$ cat config.mk
export PLATFORM = asap7
export DESIGN_NAME = edge_req_arbiter_flat
export DESIGN_NICKNAME = d
export VERILOG_FILES = /design/src/rtl/edge_arb_pkg.sv /design/src/rtl/edge_req_arbiter_if.sv /design/src/rtl/req_edge_det.sv /design/src/rtl/edge_req_arbiter.sv /design/src/flat_wrapper.sv
export SDC_FILE = /design/constraint.sdc
export NUM_CORES = 1
export LEC_CHECK = 0
export ABC_AREA = 1
export BUFFER_PORTS_ARGS = -buffer_cell BUFx2_ASAP7_75t_R
export CORE_ASPECT_RATIO = 0.8
export CORE_UTILIZATION = 50
export CORNER = TC
export DETAILED_ROUTE_END_ITERATION = 10
export HOLD_SLACK_MARGIN = 15.0
export MAX_ROUTING_LAYER = M5
export PLACE_DENSITY = 0.75
export SYNTH_ARGS = -nofsm -noshare
export SYNTH_HDL_FRONTEND = slang
export SYNTH_SLANG_ARGS = --single-unit
$ cat constraint.sdc
# times in ps, capacitances in fF
create_clock -name clk -period 310 [get_ports clk]
set_input_delay 15.5 -clock clk [delete_from_list [all_inputs] [get_ports clk]]
set_output_delay 15.5 -clock clk [all_outputs]
set_load 1 [all_outputs]
$ cat src/rtl/edge_arb_pkg.sv
// edge_arb_pkg: shared types and helpers for the edge-triggered round-robin arbiter.
//   arb_state_e : FSM state encoding (IDLE, BUSY)
//   CNT_W       : width of the BUSY-cycle abort counter (EDGE_ARB_TIMEOUT_EN builds)
//   MAX_N       : largest supported requester count
//   rr_pick     : round-robin pick of the first pending index at or after a pointer
package edge_arb_pkg;

  typedef enum logic [0:0] {
    IDLE = 1'b0,
    BUSY = 1'b1
  } arb_state_e;

  localparam int CNT_W = 8;
  localparam int MAX_N = 16;

  // Search order is ptr, ptr+1, ..., wrapping at n. Returns 0 when nothing is
  // pending, so callers must qualify the result with |pend.
  function automatic logic [3:0] rr_pick(input logic [MAX_N-1:0] pend,
                                         input logic [3:0]       ptr,
                                         input int unsigned      n);
    logic [4:0] idx;
    logic       found;
    logic [3:0] pick;
    pick  = 4'd0;
    found = 1'b0;
    for (int off = 0; off < MAX_N; off++) begin
      if (off < int'(n)) begin
        idx = {1'b0, ptr} + 5'(off);
        if (idx >= 5'(n)) begin
          idx = idx - 5'(n);
        end else begin
          idx = idx;
        end
        if (!found && pend[idx[3:0]]) begin
          pick  = idx[3:0];
          found = 1'b1;
        end else begin
          pick = pick;
        end
      end else begin
        pick = pick;
      end
    end
    return pick;
  endfunction

endpackage

$ cat src/rtl/edge_req_arbiter_if.sv
// edge_req_arbiter_if: request/grant/handshake bundle of the arbiter.
//   req, done            : driven by requesters / shared resource (master side)
//   gnt, gnt_id, start,
//   busy, lost, timeout  : driven by the arbiter (slave side)
interface edge_req_arbiter_if #(
  parameter int N = 4
);
  localparam int GW = (N > 1) ? $clog2(N) : 1;

  logic [N-1:0]  req;
  logic          done;
  logic [N-1:0]  gnt;
  logic [GW-1:0] gnt_id;
  logic          start;
  logic          busy;
  logic [N-1:0]  lost;
  logic          timeout;

  modport master (
    output req, done,
    input  gnt, gnt_id, start, busy, lost, timeout
  );

  modport slave (
    input  req, done,
    output gnt, gnt_id, start, busy, lost, timeout
  );
endinterface

$ cat src/rtl/req_edge_det.sv
// req_edge_det: per-line rising-edge detector with a one-deep pending flag.
//   clk, rstn : clock, async active-low reset
//   req       : level request line
//   clr       : line is being granted this cycle
//   pend      : request event awaiting a grant
//   lost      : registered pulse, an event arrived while pend was already held
module req_edge_det (
  input  logic clk,
  input  logic rstn,
  input  logic req,
  input  logic clr,
  output logic pend,
  output logic lost
);

  logic req_q_r;
  logic pend_r;
  logic lost_r;
  logic rise_s;

  // req_q_r resets to 0, so a line already high at reset release counts as a rise.
  always_comb begin
    rise_s = req & ~req_q_r;
  end

  // Edge history, pending flag (a new rise beats a same-cycle clear) and overflow pulse.
  always_ff @(posedge clk or negedge rstn) begin
    if (!rstn) begin
      req_q_r <= 1'b0;
      pend_r  <= 1'b0;
      lost_r  <= 1'b0;
    end else begin
      req_q_r <= req;
      pend_r  <= rise_s | (pend_r & ~clr);
      lost_r  <= rise_s & pend_r & ~clr;
    end
  end

  assign pend = pend_r;
  assign lost = lost_r;

endmodule

$ cat src/rtl/edge_req_arbiter.sv
// edge_req_arbiter: round-robin scheduler for one single-transaction resource
// shared by N edge-signalled requesters.
//   clk, rstn : clock, async active-low reset
//   bus       : edge_req_arbiter_if.slave (req, done in; gnt, gnt_id, start,
//               busy, lost, timeout out)
// Optional build macro EDGE_ARB_TIMEOUT_EN: aborts a grant after TIMEOUT BUSY
// cycles without done; otherwise BUSY waits indefinitely and timeout stays 0.
module edge_req_arbiter
  import edge_arb_pkg::*;
#(
  parameter int N       = 4,
  parameter int TIMEOUT = 15
) (
  input logic             clk,
  input logic             rstn,
  edge_req_arbiter_if.slave bus
);

  localparam int GW = (N > 1) ? $clog2(N) : 1;

  arb_state_e    state_r;
  logic [N-1:0]  pend_s;
  logic [N-1:0]  clr_s;
  logic [N-1:0]  lost_s;
  logic [N-1:0]  gnt_r;
  logic [GW-1:0] gnt_id_r;
  logic [GW-1:0] ptr_r;
  logic [GW-1:0] next_ptr_s;
  logic          start_r;
  logic          busy_r;
  logic          timeout_r;
  logic [3:0]    pick_s;
  logic          grant_s;
  logic          to_hit_s;

  for (genvar i = 0; i < N; i++) begin : g_line
    req_edge_det u_det (
      .clk  (clk),
      .rstn (rstn),
      .req  (bus.req[i]),
      .clr  (clr_s[i]),
      .pend (pend_s[i]),
      .lost (lost_s[i])
    );
  end

  // Winner selection and the per-line clear that consumes its pending flag.
  always_comb begin
    pick_s  = rr_pick(MAX_N'(pend_s), 4'(ptr_r), N);
    grant_s = (state_r == IDLE) && (|pend_s);
    for (int i = 0; i < N; i++) begin
      clr_s[i] = grant_s && (pick_s == 4'(i));
    end
    if (gnt_id_r == GW'(N - 1)) begin
      next_ptr_s = '0;
    end else begin
      next_ptr_s = gnt_id_r + GW'(1);
    end
  end

`ifdef EDGE_ARB_TIMEOUT_EN
  logic [CNT_W-1:0] cnt_r;

  // Abort fires on the BUSY edge where the count would reach TIMEOUT.
  always_comb begin
    to_hit_s = (cnt_r == CNT_W'(TIMEOUT - 1));
  end

  // BUSY-cycle counter: cleared on entry to BUSY, counts cycles without done.
  always_ff @(posedge clk or negedge rstn) begin
    if (!rstn) begin
      cnt_r <= '0;
    end else if (grant_s) begin
      cnt_r <= '0;
    end else if ((state_r == BUSY) && !bus.done) begin
      cnt_r <= cnt_r + CNT_W'(1);
    end else begin
      cnt_r <= cnt_r;
    end
  end
`else
  // No abort path: BUSY lasts until done.
  always_comb begin
    to_hit_s = 1'b0;
  end
`endif

  // Arbiter FSM with registered grant outputs; done wins over a coincident abort.
  always_ff @(posedge clk or negedge rstn) begin
    if (!rstn) begin
      state_r   <= IDLE;
      ptr_r     <= '0;
      gnt_r     <= '0;
      gnt_id_r  <= '0;
      start_r   <= 1'b0;
      busy_r    <= 1'b0;
      timeout_r <= 1'b0;
    end else begin
      start_r   <= 1'b0;
      timeout_r <= 1'b0;
      case (state_r)
        IDLE: begin
          if (grant_s) begin
            state_r  <= BUSY;
            gnt_r    <= N'(1) << pick_s;
            gnt_id_r <= pick_s[GW-1:0];
            start_r  <= 1'b1;
            busy_r   <= 1'b1;
          end else begin
            state_r <= IDLE;
          end
        end
        BUSY: begin
          if (bus.done || to_hit_s) begin
            state_r   <= IDLE;
            gnt_r     <= '0;
            gnt_id_r  <= '0;
            busy_r    <= 1'b0;
            ptr_r     <= next_ptr_s;
            timeout_r <= ~bus.done;
          end else begin
            state_r <= BUSY;
          end
        end
        default: begin
          state_r  <= IDLE;
          gnt_r    <= '0;
          gnt_id_r <= '0;
          busy_r   <= 1'b0;
        end
      endcase
    end
  end

  assign bus.gnt     = gnt_r;
  assign bus.gnt_id  = gnt_id_r;
  assign bus.start   = start_r;
  assign bus.busy    = busy_r;
  assign bus.lost    = lost_s;
  assign bus.timeout = timeout_r;

endmodule

$ cat src/flat_wrapper.sv
// flat-port wrapper written by rule: the top's interface ports become plain ports
module edge_req_arbiter_flat import edge_arb_pkg::*;
#(
  parameter int N       = 4,
  parameter int TIMEOUT = 15
)
  (clk, rstn, bus_req, bus_done, bus_gnt, bus_gnt_id, bus_start, bus_busy, bus_lost, bus_timeout);
  edge_req_arbiter_if #(.N(N)) bus_i ();
  input logic clk;
  input logic rstn;
  input wire logic [$bits(bus_i.req)-1:0] bus_req;
  input wire logic [$bits(bus_i.done)-1:0] bus_done;
  output wire logic [$bits(bus_i.gnt)-1:0] bus_gnt;
  output wire logic [$bits(bus_i.gnt_id)-1:0] bus_gnt_id;
  output wire logic [$bits(bus_i.start)-1:0] bus_start;
  output wire logic [$bits(bus_i.busy)-1:0] bus_busy;
  output wire logic [$bits(bus_i.lost)-1:0] bus_lost;
  output wire logic [$bits(bus_i.timeout)-1:0] bus_timeout;
  assign bus_i.req = bus_req;
  assign bus_i.done = bus_done;
  assign bus_gnt = bus_i.gnt;
  assign bus_gnt_id = bus_i.gnt_id;
  assign bus_start = bus_i.start;
  assign bus_busy = bus_i.busy;
  assign bus_lost = bus_i.lost;
  assign bus_timeout = bus_i.timeout;
  edge_req_arbiter #(.N(N), .TIMEOUT(TIMEOUT)) u_core (.clk(clk), .rstn(rstn), .bus(bus_i));
endmodule
==> Word level (Yosys, flattened, before mapping) <==
Index checks and enable logic that the tools add are counted.
{ "word_totals": {"regBits": 24, "latchBits": 0, "ramBits": 0, "rom_bits": 0, "inputBits": 7, "out_inout_bits": 13, "word_cells": 122, "n_memories": 0} }
{ "op_classes": {"addsub": 8, "multipliers": 0, "div_mod_pow": 0, "order_cmp": 8, "eq_ne": 6, "shift": 1, "n_mux": 35, "bitwise": 30, "reduce_logical": 15} }
{ "op_table": {"columns": ["op", "n"], "rows": [
  ["2-to-1 mux 4 bit", 10],
  ["< comparator 4 x 5 -> 1 bit (second input constant)", 4],
  ["AND 1 bit", 16],
  ["binary-select mux 1 bit (select 4 bit)", 4],
  [">= comparator 5 x 3 -> 1 bit (second input constant)", 3],
  ["2-to-1 mux 1 bit", 14],
  ["subtractor 4 x 3 -> 4 bit (second input constant)", 3],
  ["inverter 1 bit", 10],
  ["== test 4 x 2 -> 1 bit (second input constant)", 2],
  ["logical AND 1 bit", 8],
  ["one-hot mux 4 bit (2 select lines)", 1],
  ["adder 2 x 2 -> 3 bit (second input constant)", 2],
  ["2-to-1 mux 2 bit", 3],
  ["== test 4 x 1 -> 1 bit (second input constant)", 1],
  ["logical NOT 4 bit", 1],
  ["OR 1 bit", 4],
  ["one-hot mux 1 bit (2 select lines)", 2],
  ["one-hot mux 2 bit (2 select lines)", 1],
  ["AND reduction 2 bit", 2],
  ["OR reduction 4 bit", 1],
  ["<< shifter 1 x 4 -> 4 bit (first input constant)", 1],
  ["subtractor 2 x 3 -> 4 bit (second input constant)", 1],
  ["adder 2 x 1 -> 3 bit (second input constant)", 1],
  [">= comparator 2 x 3 -> 1 bit (second input constant)", 1],
  ["other kinds (5)", 7]
]} }

==> Logic depth before layout (Yosys ltp) <==
Gate-level depths: netlist (run 1).
{ "logic_depth": {"word_depth": 19, "ltp_mapped": 11, "depth_no_buf": 11} }

==> Hierarchy <==
From an unflattened synthesis (run 1), not the netlist that was laid out.
{ "unflattened": {"cells_unflattened": 154, "area_unflattened_um2": 20.368} }
{ "by_module_without_submodules": {"columns": ["module", "instances", "cells_each", "area_per_inst_um2", "seq_area_each_um2"], "rows": [
  ["edge_req_arbiter", 1, 110, 13.312, 4.170],
  ["req_edge_det", 4, 11, 1.764, 1.137]
]} }

==> Worst setup path before layout (run 1) <==
OpenSTA, ideal clock, no wires.
{ "synth_timing": {"path_kind": "register to register", "startpoint": "register u_core.ptr_r[0]", "endpoint": "register u_core.g_line[0].u_det.pend_r", "setup_time_ps": 23.0, "arrival_ps": 276.8, "required_ps": 287.0, "slack_ps": 10.2, "stages_incl_launch_ff": 9, "path_buffers": 0, "synth_period_minus_slack_ps": 299.8, "cell_sequence": "DFFASRHQNx1 -> INVx2 -> NOR2x2 -> NOR2x1 -> NAND2x1 -> OR4x1 -> NAND3x1 -> OAI21x1 -> NAND2x1"} }
{ "synth_via": {"elab_chain_len": 19, "elab_cells_between_ends": 41, "classes_between": "add/sub (7); order compare (4); mux (19); bitwise (3); reduce/logical (8)"} }
{ "synth_rtl": {"columns": ["element", "line", "rtl"], "rows": [
  ["start: declaration", "edge_req_arbiter.sv:27", "logic [GW-1:0] ptr_r;"],
  ["start signal: assignment", "edge_req_arbiter.sv:119", "ptr_r <= next_ptr_s;"],
  ["parallel branches: the longest is 13 deep, another holds subtractor 4 x 3 -> 4 bit", null, null],
  ["2-to-1 mux 4 bit *", "edge_arb_pkg.sv:34", "if (!found && pend[idx[3:0]]) begin"],
  ["logical NOT 4 bit *", "edge_req_arbiter.sv:52", "clr_s[i] = grant_s && (pick_s == 4'(i));"],
  ["logical AND 1 bit *", "edge_req_arbiter.sv:52", null],
  ["inverter 1 bit *", "req_edge_det.sv:34", "pend_r <= rise_s | (pend_r & ~clr);"],
  ["AND 1 bit *", "req_edge_det.sv:34", null],
  ["OR 1 bit *", "req_edge_det.sv:34", null],
  ["end signal: assignment", "req_edge_det.sv:34", null],
  ["end: declaration", "req_edge_det.sv:17", "logic pend_r;"]
]} }
Mark *: on every way between the ends. The select of a mux whose other input is x is not followed.
A chain may end at the register's enable or synchronous reset.

==> Worst setup path after layout (run 1) <==
{ "layout_timing": {"startpoint": "register u_core.ptr_r[0]", "endpoint": "register u_core.gnt_r[2] (netlist: u_core.bus.gnt[2])"} }
{ "layout_via": {"elab_chain_len": 17, "elab_cells_between_ends": 39, "classes_between": "add/sub (7); order compare (4); shift (1); mux (21); reduce/logical (6)"} }
{ "layout_rtl": {"columns": ["element", "line", "rtl"], "rows": [
  ["parallel branches: the longest is 13 deep, another holds subtractor 4 x 3 -> 4 bit", null, null],
  ["2-to-1 mux 4 bit *", "edge_arb_pkg.sv:34", null],
  ["<< shifter 1 x 4 -> 4 bit *", "edge_req_arbiter.sv:105", "gnt_r <= N'(1) << pick_s;"],
  ["2-to-1 mux 4 bit *", "edge_req_arbiter.sv:103", "if (grant_s) begin"],
  ["one-hot mux 4 bit (2 select lines) *", "edge_req_arbiter.sv:101", "case (state_r)"],
  ["end signal: assignment", "edge_req_arbiter.sv:105", null],
  ["end: declaration", "edge_req_arbiter.sv:25", "logic [N-1:0] gnt_r;"]
]} }
Marked as above.

==> flow_metrics.env, run 1 <==
export IMPL_p_leak_uw=0.01823
export IMPL_finalInstanceArea_um2=27.44
export IMPL_status="completed"
export IMPL_start_util=0.5352
export IMPL_grt_max_degree=24
export IMPL_fillers=203
export IMPL_yosysSeqAreaShare=0.4232
export IMPL_clkSinkCount=23
export IMPL_fin_skew_ps=5.335
export IMPL_cp_cell_sequence="BUFx6f -> INVx4 -> NOR2x2 -> NOR2x1 -> NAND2x2 -> OR4x1 -> INVx1 -> NOR2x2 -> BUFx6f -> OAI22x1"
export IMPL_cellPowerDensity_nw_per_um2=24330
export IMPL_hp_class="input port to flip-flop"
export IMPL_dr_pass1_iters=4
export IMPL_synth_distinct_cells=26
export IMPL_diodes=0
export IMPL_final_util=0.7129
export IMPL_register_area_um2=8.719
export IMPL_critical_path_class="flip-flop to flip-flop"
export IMPL_synth_cells=149
export IMPL_period_share=0.9856
export IMPL_finalSetupViolCount=0
export IMPL_mostFrequentLayoutCells="44 x BUFx2, 24 x INVx1, 23 x DFFASRHQNx1, 23 x TIEHIx1, 22 x NAND2x1"
export IMPL_slowest_delay_ps=72
export IMPL_cts_tree="done"
export IMPL_wire_per_inst_um=1.513
export IMPL_syn_area_um2=20.60
export IMPL_max_vdd_ir_drop_v=0.006965
export IMPL_cp_arrival_ps=337
export IMPL_boundaryPins=20
export IMPL_grt_pass1_vias=1386
export IMPL_synth_seq_cells=23
export IMPL_track_usage=0.09215
export IMPL_rows=20
export IMPL_wirelength_um=407
export IMPL_fin_cells=269
export IMPL_clk_pin_slew_ps=41
export IMPL_drt_iter0_markers=11
export IMPL_avgSynthCellArea_um2=0.1383
export IMPL_hpwl_um=285.1
export IMPL_end_kind="flip-flop"
export IMPL_antenna_left=0
export IMPL_drive_above_1_share=0.3712
export IMPL_fmaxAchievable_mhz=3273
export IMPL_via_count=1487
export IMPL_die_w_um=9.176
export IMPL_startpoint_type="flip-flop"
export IMPL_timing_max_slew_rel_slack=0.6978
export IMPL_dieArea_um2=71.03
export IMPL_crit_path_max_fanout=7
export IMPL_gp_congestion=0.5610
export IMPL_avgViaCountPerCell=5.528
export IMPL_drv_slew=0
export IMPL_hold_viol=0
export IMPL_crit_path_top_delay_cell="DFFASRHQNx1"
export IMPL_root_buffer="BUFx2"
export IMPL_worst_slew_pin_slew_ps=96.71
export IMPL_cts_max_level=1
export IMPL_rsz0062_at_grt="yes"
export IMPL_cap_violations=0
export IMPL_layout_commonest_cell="BUFx2"
export IMPL_nets=237
export IMPL_insertion_delay_ps=50
export IMPL_placed_area_um2=24.00
export IMPL_area_delta_synth_final_pct=33.19
export IMPL_grt_pass1_wl_um=641
export IMPL_route_detailed_drc=0
export IMPL_min_period_ps=305.5
export IMPL_die_h_um=7.741
export IMPL_grt_overflow=0
export IMPL_setup_tns_ps=0
export IMPL_multiInputGateArea_um2=10.15
export IMPL_cp_required_ps=342
export IMPL_fp_coreArea_um2=38.49
export IMPL_numPortBuffers=18
export IMPL_numCtsBuffers=3
export IMPL_ys_warn_count=1
export IMPL_clockBufferDepth=2
export IMPL_dp_cells=229
## per-layer routing
metal	routed length (µm)	global-route usage	up-vias
M7	0	-	-
M6	0	-	0
M5	8	0.01685	0
M4	26	0.01641	13
M3	219	0.1497	78
M2	152	0.1587	808
M1	-	-	588
## power by group
group	total, µW	switching [µW]	internal, µW
Combinational	487	281	207
Clock	40.4	28.8	11.7
Sequential	140	22.9	117
Total	668	332	335
## cells in the mapped netlist, drive strengths merged
master	count	area [µm²]
AO21	3	0.2624
AND2	5	0.4957
XOR2	1	0.1604
INV	25	1.108
AND4	1	0.1021
TIEHI	1	0.04374
OA21	1	0.1021
BUF	7	0.7144
AOI21	2	0.2333
OAI22	4	0.5832
NAND2	25	2.304
DFFASRHQN	23	8.719
NOR2	25	2.420
TIELO	1	0.04374
OR4	1	0.1021
NAND3	3	0.6124
OAI21	18	2.100
XNOR2	2	0.3208
AOI211	1	0.1750
## path summary, 6_finish.rpt
| path | startpoint | to | slack (ps) | cells past startpoint |
|---|---|---|---|---|
| setup / recovery | u_core.ptr_r[0] | u_core.bus.gnt[2] | 4 | 10 |
| hold / removal | bus_done | u_core.bus.busy | 16 | 4 |
| setup reg to reg | u_core.ptr_r[0] | u_core.bus.gnt[2] | 4 | 10 |
| hold reg to reg | u_core.bus.gnt[2] | u_core.bus.gnt[2] | 56 | 1 |
| max in group asynchronous | rstn | u_core.ptr_r[1] | 262 | 4 |
| min in group asynchronous | rstn | u_core.g_line[0].u_det.req_q_r | 19 | 4 |
## through the flow
step	setup slack, ps	power [µW]	hold WS, ps
global placement	6.539	538.0	22.42
floorplan	10.19	481.5	-5.663
finish	4.476	667.7	15.50
CTS	1.810	593.6	15.62
global route	-4.140	693.0	16.71
detailed placement	3.374	543.0	22.84
## repair_timing
item / 4_1_cts / 5_1_grt
hold buffers: 22 / 0
endpoints found under the hold margin: 39 / 0
resized for setup: 1 / 4
setup endpoints to repair: 3 / 10
pin swaps: 2 / 8
cloned: 0 / 1
setup buffers: 1 / 12
## critical path: cells and delay by family, from the launching register on
family          cells  cell delay, ps
compound gates      1              12
buf+inv             4              85
flops               1              72
simple gates        5             115
## cells by family after synthesis
logic type,after synthesis,synth area share
and+or+nand+nor,60,0.2930
buffers and inverters,32,0.08846
AOI/OAI and AO/OA,29,0.1677
DFF,23,0.4232
xor gates and xnor gates,3,0.02335
other,2,0.004246
## sequential cells by signal, summed over array words and instances (netlist names)
signal / flops
u_core.bus.busy: 1
u_core.bus.gnt: 4
u_core.bus.gnt_id: 2
u_core.bus.start: 1
u_core.g_line.u_det.lost: 4
u_core.g_line.u_det.pend: 4
u_core.g_line.u_det.req_q_r: 4
u_core.ptr_r: 2
u_core.state_r: 1
## cell type report
class,count,share of cell area
tap,40,0.04251
timing repair buffer,61,0.1791
inverter,25,0.04145
clock inverter,1,0.003188
multi-input combinational,92,0.3698
clock buffer,3,0.007970
tie,24,0.03826
sequential,23,0.3177
No activity file was read; power rests on OpenSTA's default activity.
==> inputs of run 2 (changes only) <==
Settings changed: ABC_AREA 1 to default, CELL_PAD_IN_SITES_DETAIL_PLACEMENT from default to 1, CELL_PAD_IN_SITES_GLOBAL_PLACEMENT from default to 1, CORE_UTILIZATION 50 to 41, PLACE_DENSITY 0.75 to default, PLACE_DENSITY_LB_ADDON from default to 0.1, SLEW_MARGIN from default to 15.
==> run 2 against run 1 <==
Synthesized area down 19%. Largest cell class is now sequential cells. Sequential cell count unchanged. Global-route usage down 1.5 points. Register-to-register slack better by 40 ps. Clock power down 3%. Via count down 25%. Worst setup slack better by 40 ps. Worst hold slack better by 2.1 ps. Synthesized cell count down 30%. Combinational power down 70%. Clock-buffer cell count up 1.
==> flow_metrics.env, run 2 <==
export IMPL_yosys_area_top_type="DFFASRHQNx1"
export IMPL_drive_above_1_share=0.3889
export IMPL_power_internal_uw=193.1
export IMPL_grt_overflow=0
export IMPL_cts_setup_buffers=0
export IMPL_fmaxAchievable_mhz=3762
export IMPL_rows=20
export IMPL_dieArea_um2=70.49
export IMPL_syn_area_um2=16.72
export IMPL_yosysSeqAreaShare=0.5214
export IMPL_startpoint_type="flip-flop"
export IMPL_boundaryPins=20
export IMPL_holdBufCountCts=20
export IMPL_grt_pass1_vias=1074
export IMPL_avgViaCountPerCell=5.540
export IMPL_synthArstFlopShare=1.000
export IMPL_diodes=0
export IMPL_synth_cells=105
export IMPL_root_buffer="BUFx2"
export IMPL_power_share_switching=0.4011
export IMPL_slowest_delay_ps=97
export IMPL_switchingPower_uw=129.3
export IMPL_cts_max_level=1
export IMPL_timing_rr_start="u_core.ptr_r[1]"
export IMPL_hold_start="bus_req[0]"
export IMPL_hpwl_um=221.6
export IMPL_clk_pin_slew_ps=38
export IMPL_area_delta_synth_final_pct=27.29
export IMPL_max_vdd_ir_drop_v=0.003439
export IMPL_antenna_left=0
export IMPL_die_w_um=9.140
export IMPL_route_detailed_drc=0
export IMPL_clockBufferDepth=2
export IMPL_gp_congestion=0.5183
export IMPL_insertion_delay_ps=49
export IMPL_rsz0062_at_grt="no"
export IMPL_synth_top_cells_by_area="DFFASRHQNx1 52%, OA31x2 6.5%, INVx1 5.2%"
export IMPL_ys_flop_type="DFFASRHQNx1"
export IMPL_yosys_top_cells_count="23 x DFFASRHQNx1, 20 x INVx1, 9 x AO21x1"
export IMPL_crit_path_max_fanout=9
export IMPL_fillers=281
export IMPL_fp_coreArea_um2=38.20
export IMPL_via_count=1119
export IMPL_start_util=0.4378
export IMPL_ys_warn_count=1
export IMPL_status="completed"
export IMPL_cp_required_ps=343
export IMPL_drt_iter0_markers=38
export IMPL_grt_pass1_wl_um=522
export IMPL_crit_path_top_delay_cell="DFFASRHQNx1"
export IMPL_p_seq_frac=0.427
export IMPL_end_kind="flip-flop"
export IMPL_numPortBuffers=18
export IMPL_grt_max_degree=24
export IMPL_fin_total_pwr_uw=322.4
export IMPL_mostFrequentLayoutCells="42 x BUFx2, 23 x DFFASRHQNx1, 23 x TIEHIx1"
export IMPL_avgSynthCellArea_um2=0.1593
export IMPL_numCtsBuffers=3
export IMPL_die_h_um=7.712
export IMPL_wire_per_inst_um=1.520
export IMPL_cap_violations=0
export IMPL_period_share=0.8574
export IMPL_cellPowerDensity_nw_per_um2=15140
export IMPL_cp_arrival_ps=299
export IMPL_drv_slew=0
export IMPL_track_usage=0.07740
export IMPL_hp_class="input port to flip-flop"
export IMPL_synth_distinct_cells=30
export IMPL_layout_commonest_cell="BUFx2"
export IMPL_cts_tree="done"
export IMPL_timing_max_slew_rel_slack=0.6796
export IMPL_power_frac_comb=0.451
export IMPL_cp_cell_sequence="NAND2x1 -> OA211x2 -> AOI221x1 -> OA31x2"
export IMPL_synth_top_area_frac=0.5214
export IMPL_yosysMostFrequentCell="DFFASRHQNx1"
export IMPL_setup_tns_ps=0
export IMPL_worst_slew_pin_slew_ps=102.5
export IMPL_nets=170
export IMPL_synth_seq_cells=23
export IMPL_dr_pass1_iters=2
export IMPL_hold_viol=0
export IMPL_crit_path_start="u_core.ptr_r[1]"
export IMPL_clkSinkCount=23
export IMPL_fin_skew_ps=3.942
export IMPL_critical_path_class="flip-flop to flip-flop"
export IMPL_finalSetupViolCount=0
export IMPL_p_leak_uw=0.01242
export IMPL_power_share_clock=0.122
export IMPL_wirelength_um=307
export IMPL_min_period_ps=265.8
export IMPL_cts_repair_resized=0
==> run 2: power by group through the flow <==
stage | logic (µW) | clock network, µW | registers, µW
after global placement | 141 | 0 | 140
final | 145 | 39.3 | 138
after floorplan | 128 | 0 | 130
after detailed placement | 142 | 0 | 141
after global routing | 154 | 42.3 | 140
after CTS | 147 | 40.2 | 138
==> run 2: metal layers <==
metal / part of all wire / wire, µm / track usage / vias to the layer above
M7: 0 / 0 / - / -
M1: - / - / - / 439
M6: 0 / 0 / - / 0
M4: 0.091 / 28 / 0.02490 / 12
M2: 0.40 / 123 / 0.1329 / 606
M5: 0.036 / 11 / 0.01685 / 0
M3: 0.47 / 143 / 0.1152 / 62
==> run 2: worst paths after layout <==
check | endpoint | depth (start not counted) | slack (ps)
worst min-delay path | u_core.g_line[0].u_det.req_q_r | 4 | 18
worst max-delay path | u_core.g_line[0].u_det.pend | 4 | 44
worst min register to register | u_core.bus.gnt[1] | 2 | 67
max in group asynchronous | u_core.g_line[0].u_det.req_q_r | 4 | 260
worst max register to register | u_core.g_line[0].u_det.pend | 4 | 44
min in group asynchronous | u_core.g_line[3].u_det.req_q_r | 4 | 20
==> run 2: logic make-up after synthesis <==
kind of cell | Yosys count | synth area share
buffers and inverters | 28 | 0.09503
AOI/OAI and AO/OA | 34 | 0.2790
DFF | 23 | 0.5214
and+or+nand+nor | 17 | 0.08980
xor gates and xnor gates | 1 | 0.009590
other | 2 | 0.005231
==> run 2: metrics by stage <==
| stage | util | setup slack (ps) | instance area (µm²) | instances | hold WS [ps] |
|---|---|---|---|---|---|
| 3_5_place_dp | 0.5115 | 50.42 | 19.54 | 178 | 21.99 |
| 3_3_place_gp | 0.5115 | 53.94 | 19.54 | 178 | 21.99 |
| 6_report | 0.5573 | 44.21 | 21.29 | 202 | 17.65 |
| 2_1_floorplan | - | 78.31 | 17.69 | 127 | -5.663 |
| 5_1_grt | 0.5573 | 34.05 | 21.29 | 202 | 16.66 |
| 4_1_cts | 0.5573 | 44.86 | 21.29 | 202 | 15.76 |
==> run 2: critical path: cells and delay by family (launching register included) <==
family	cells	cell delay [ps]
AOI/OAI and AO/OA	3	137
DFF	1	97
and+or+nand+nor	1	15
==> run 2: cell type report <==
class / count / area (µm²) / area share
clock buffer: 4 / 0.2916 / 0.01370
timing repair buffer: 39 / 2.858 / 0.1342
multi-input combinational: 52 / 6.328 / 0.2973
inverter: 20 / 0.8748 / 0.04110
sequential: 23 / 8.719 / 0.4096
tap: 40 / 1.166 / 0.05479
tie: 24 / 1.050 / 0.04932
==> inputs of run 3 (changes only) <==
Settings changed: CORE_UTILIZATION 41 to 43, CTS_BUF_LIST from default to BUFx2_ASAP7_75t_R BUFx4_ASAP7_75t_R BUFx8_ASAP7_75t_R.
==> run 3 against run 2 <==
Routed wire length shrank 0.98%. Total power shrank 0.43%. Global-route usage grew 0.24 points. First-iteration DRC count shrank 42%. Critical path type unchanged. Critical endpoint unchanged.
==> flow_metrics.env, run 3 (synthesis results as in run 2) <==
export IMPL_drv_slew=0
export IMPL_track_usage=0.07984
export IMPL_clockBufferDepth=2
export IMPL_drive_above_1_share=0.3889
export IMPL_dieArea_um2=67.99
export IMPL_area_delta_synth_final_pct=27.20
export IMPL_via_count=1131
export IMPL_status="completed"
export IMPL_setup_tns_ps=0
export IMPL_boundaryPins=20
export IMPL_drt_iter0_markers=22
export IMPL_grt_pass1_wl_um=522
export IMPL_min_period_ps=273.2
export IMPL_clkSinkCount=23
export IMPL_wire_per_inst_um=1.505
export IMPL_fp_coreArea_um2=37.32
export IMPL_root_buffer="BUFx2"
export IMPL_wirelength_um=304
export IMPL_cts_tree="done"
export IMPL_hold_viol=0
export IMPL_gp_congestion=0.5209
export IMPL_dr_pass1_iters=2
export IMPL_placed_area_um2=19.54
export IMPL_max_vdd_ir_drop_v=0.004362
export IMPL_insertion_delay_ps=51
export IMPL_hp_class="input port to asynchronous set/reset pin"
export IMPL_crit_path_max_fanout=9
export IMPL_worst_slack_ps=36.82
export IMPL_cts_max_level=1
export IMPL_cp_required_ps=342
export IMPL_end_kind="flip-flop"
export IMPL_finalSetupViolCount=0
export IMPL_numCtsBuffers=3
export IMPL_finalInstanceArea_um2=21.27
export IMPL_period_share=0.8812
export IMPL_hpwl_um=218.8
export IMPL_cap_violations=0
export IMPL_antenna_left=0
export IMPL_start_util=0.4480
export IMPL_dp_slack_ps=50.63
export IMPL_grt_overflow=0
export IMPL_nets=170
export IMPL_fmaxAchievable_mhz=3661
export IMPL_critPathTopFamily="compound AO/OA/AOI/OAI gates"
export IMPL_avgViaCountPerCell=5.599
export IMPL_diodes=0
export IMPL_critical_path_class="flip-flop to flip-flop"
export IMPL_mostFrequentLayoutCells="41 x BUFx2, 23 x DFFASRHQNx1, 23 x TIEHIx1"
export IMPL_die_h_um=7.578
export IMPL_fin_skew_ps=7.225
export IMPL_worst_slew_pin_slew_ps=99.12
export IMPL_timing_max_slew_rel_slack=0.6902
export IMPL_slowest_delay_ps=99
export IMPL_fillers=270
export IMPL_clk_pin_slew_ps=44
export IMPL_rsz0062_at_grt="no"
export IMPL_cp_cell_sequence="NAND2x1 -> OA211x2 -> AOI221x1 -> OA31x2"
export IMPL_cellPowerDensity_nw_per_um2=15090
export IMPL_p_leak_uw=0.01241
export IMPL_die_w_um=8.972
export IMPL_crit_path_top_delay_cell="DFFASRHQNx1"
export IMPL_cp_buffers_inverters=0
export IMPL_cp_arrival_ps=305
export IMPL_rows=20
export IMPL_grt_max_degree=24
export IMPL_route_detailed_drc=0
export IMPL_grt_pass1_vias=1113
export IMPL_numPortBuffers=18
export IMPL_layout_commonest_cell="BUFx2"
export IMPL_cts_setup_buffers=0
export IMPL_startpoint_type="flip-flop"
## run 3: cell types whose count changed in the layout (fill, tap and decap cells not counted), sizes merged
cell / before / now
BUF: 43 / 42
INV: 20 / 21
## run 3: repair_timing
item                                   4_1_cts  5_1_grt
hold buffers                                20        0
endpoints found under the hold margin       42        0
resized for setup                            0        0
## run 3: path summary, 6_finish.rpt
kind	from	end	slack, ps	cells past startpoint
min	rstn	u_core.bus.gnt_id[1]	18	4
min in group clk	bus_req[0]	u_core.g_line[0].u_det.req_q_r	18	4
max reg2reg	u_core.ptr_r[1]	u_core.g_line[0].u_det.pend	37	4
max in group asynchronous	rstn	u_core.g_line[1].u_det.lost	262	4
max	u_core.ptr_r[1]	u_core.g_line[0].u_det.pend	37	4
min reg2reg	u_core.bus.gnt[1]	u_core.bus.gnt[1]	67	2
## run 3: layer usage
| metal | vias up | routed length [µm] | global-route usage |
|---|---|---|---|
| M7 | - | 0 | - |
| M6 | 0 | 0 | - |
| M3 | 36 | 149 | 0.1268 |
| M2 | 645 | 121 | 0.1291 |
| M5 | 0 | 8 | 0.01277 |
| M1 | 439 | - | - |
| M4 | 11 | 23 | 0.02903 |
## run 3: area by class of cell
type,instances,area [µm²],area share
multi-input cells,52,6.328,0.2975
well taps,40,1.166,0.05483
flip-flops and latches,23,8.719,0.4099
repair buffers,39,2.858,0.1343
clock inverters,1,0.05832,0.002742
tie cells,24,1.050,0.04935
inverters,20,0.8748,0.04112
clock buffers,3,0.2187,0.01028
## run 3: power breakdown
group / internal, µW / switching [µW] / total (µW)
combinational: 69.4 / 75.6 / 145
sequential: 110 / 27.3 / 138
clock: 10.9 / 27.4 / 38.3
## run 3: metrics by stage
stage          std cells  total power, µW  hold WS, ps  utilization
4_1_cts              202            323.8        16.97       0.5699
2_1_floorplan        127            258.1       -5.663            -
5_1_grt              202            335.8        15.06       0.5699
6_report             202            321.0        17.73       0.5699
3_5_place_dp         178            283.2        22.27       0.5234
3_3_place_gp         178            280.8        21.99       0.5234
## run 3: tightest hold or removal path: cells and delay by family
family | cells | cell delay [ps]
buf+inv | 4 | 95
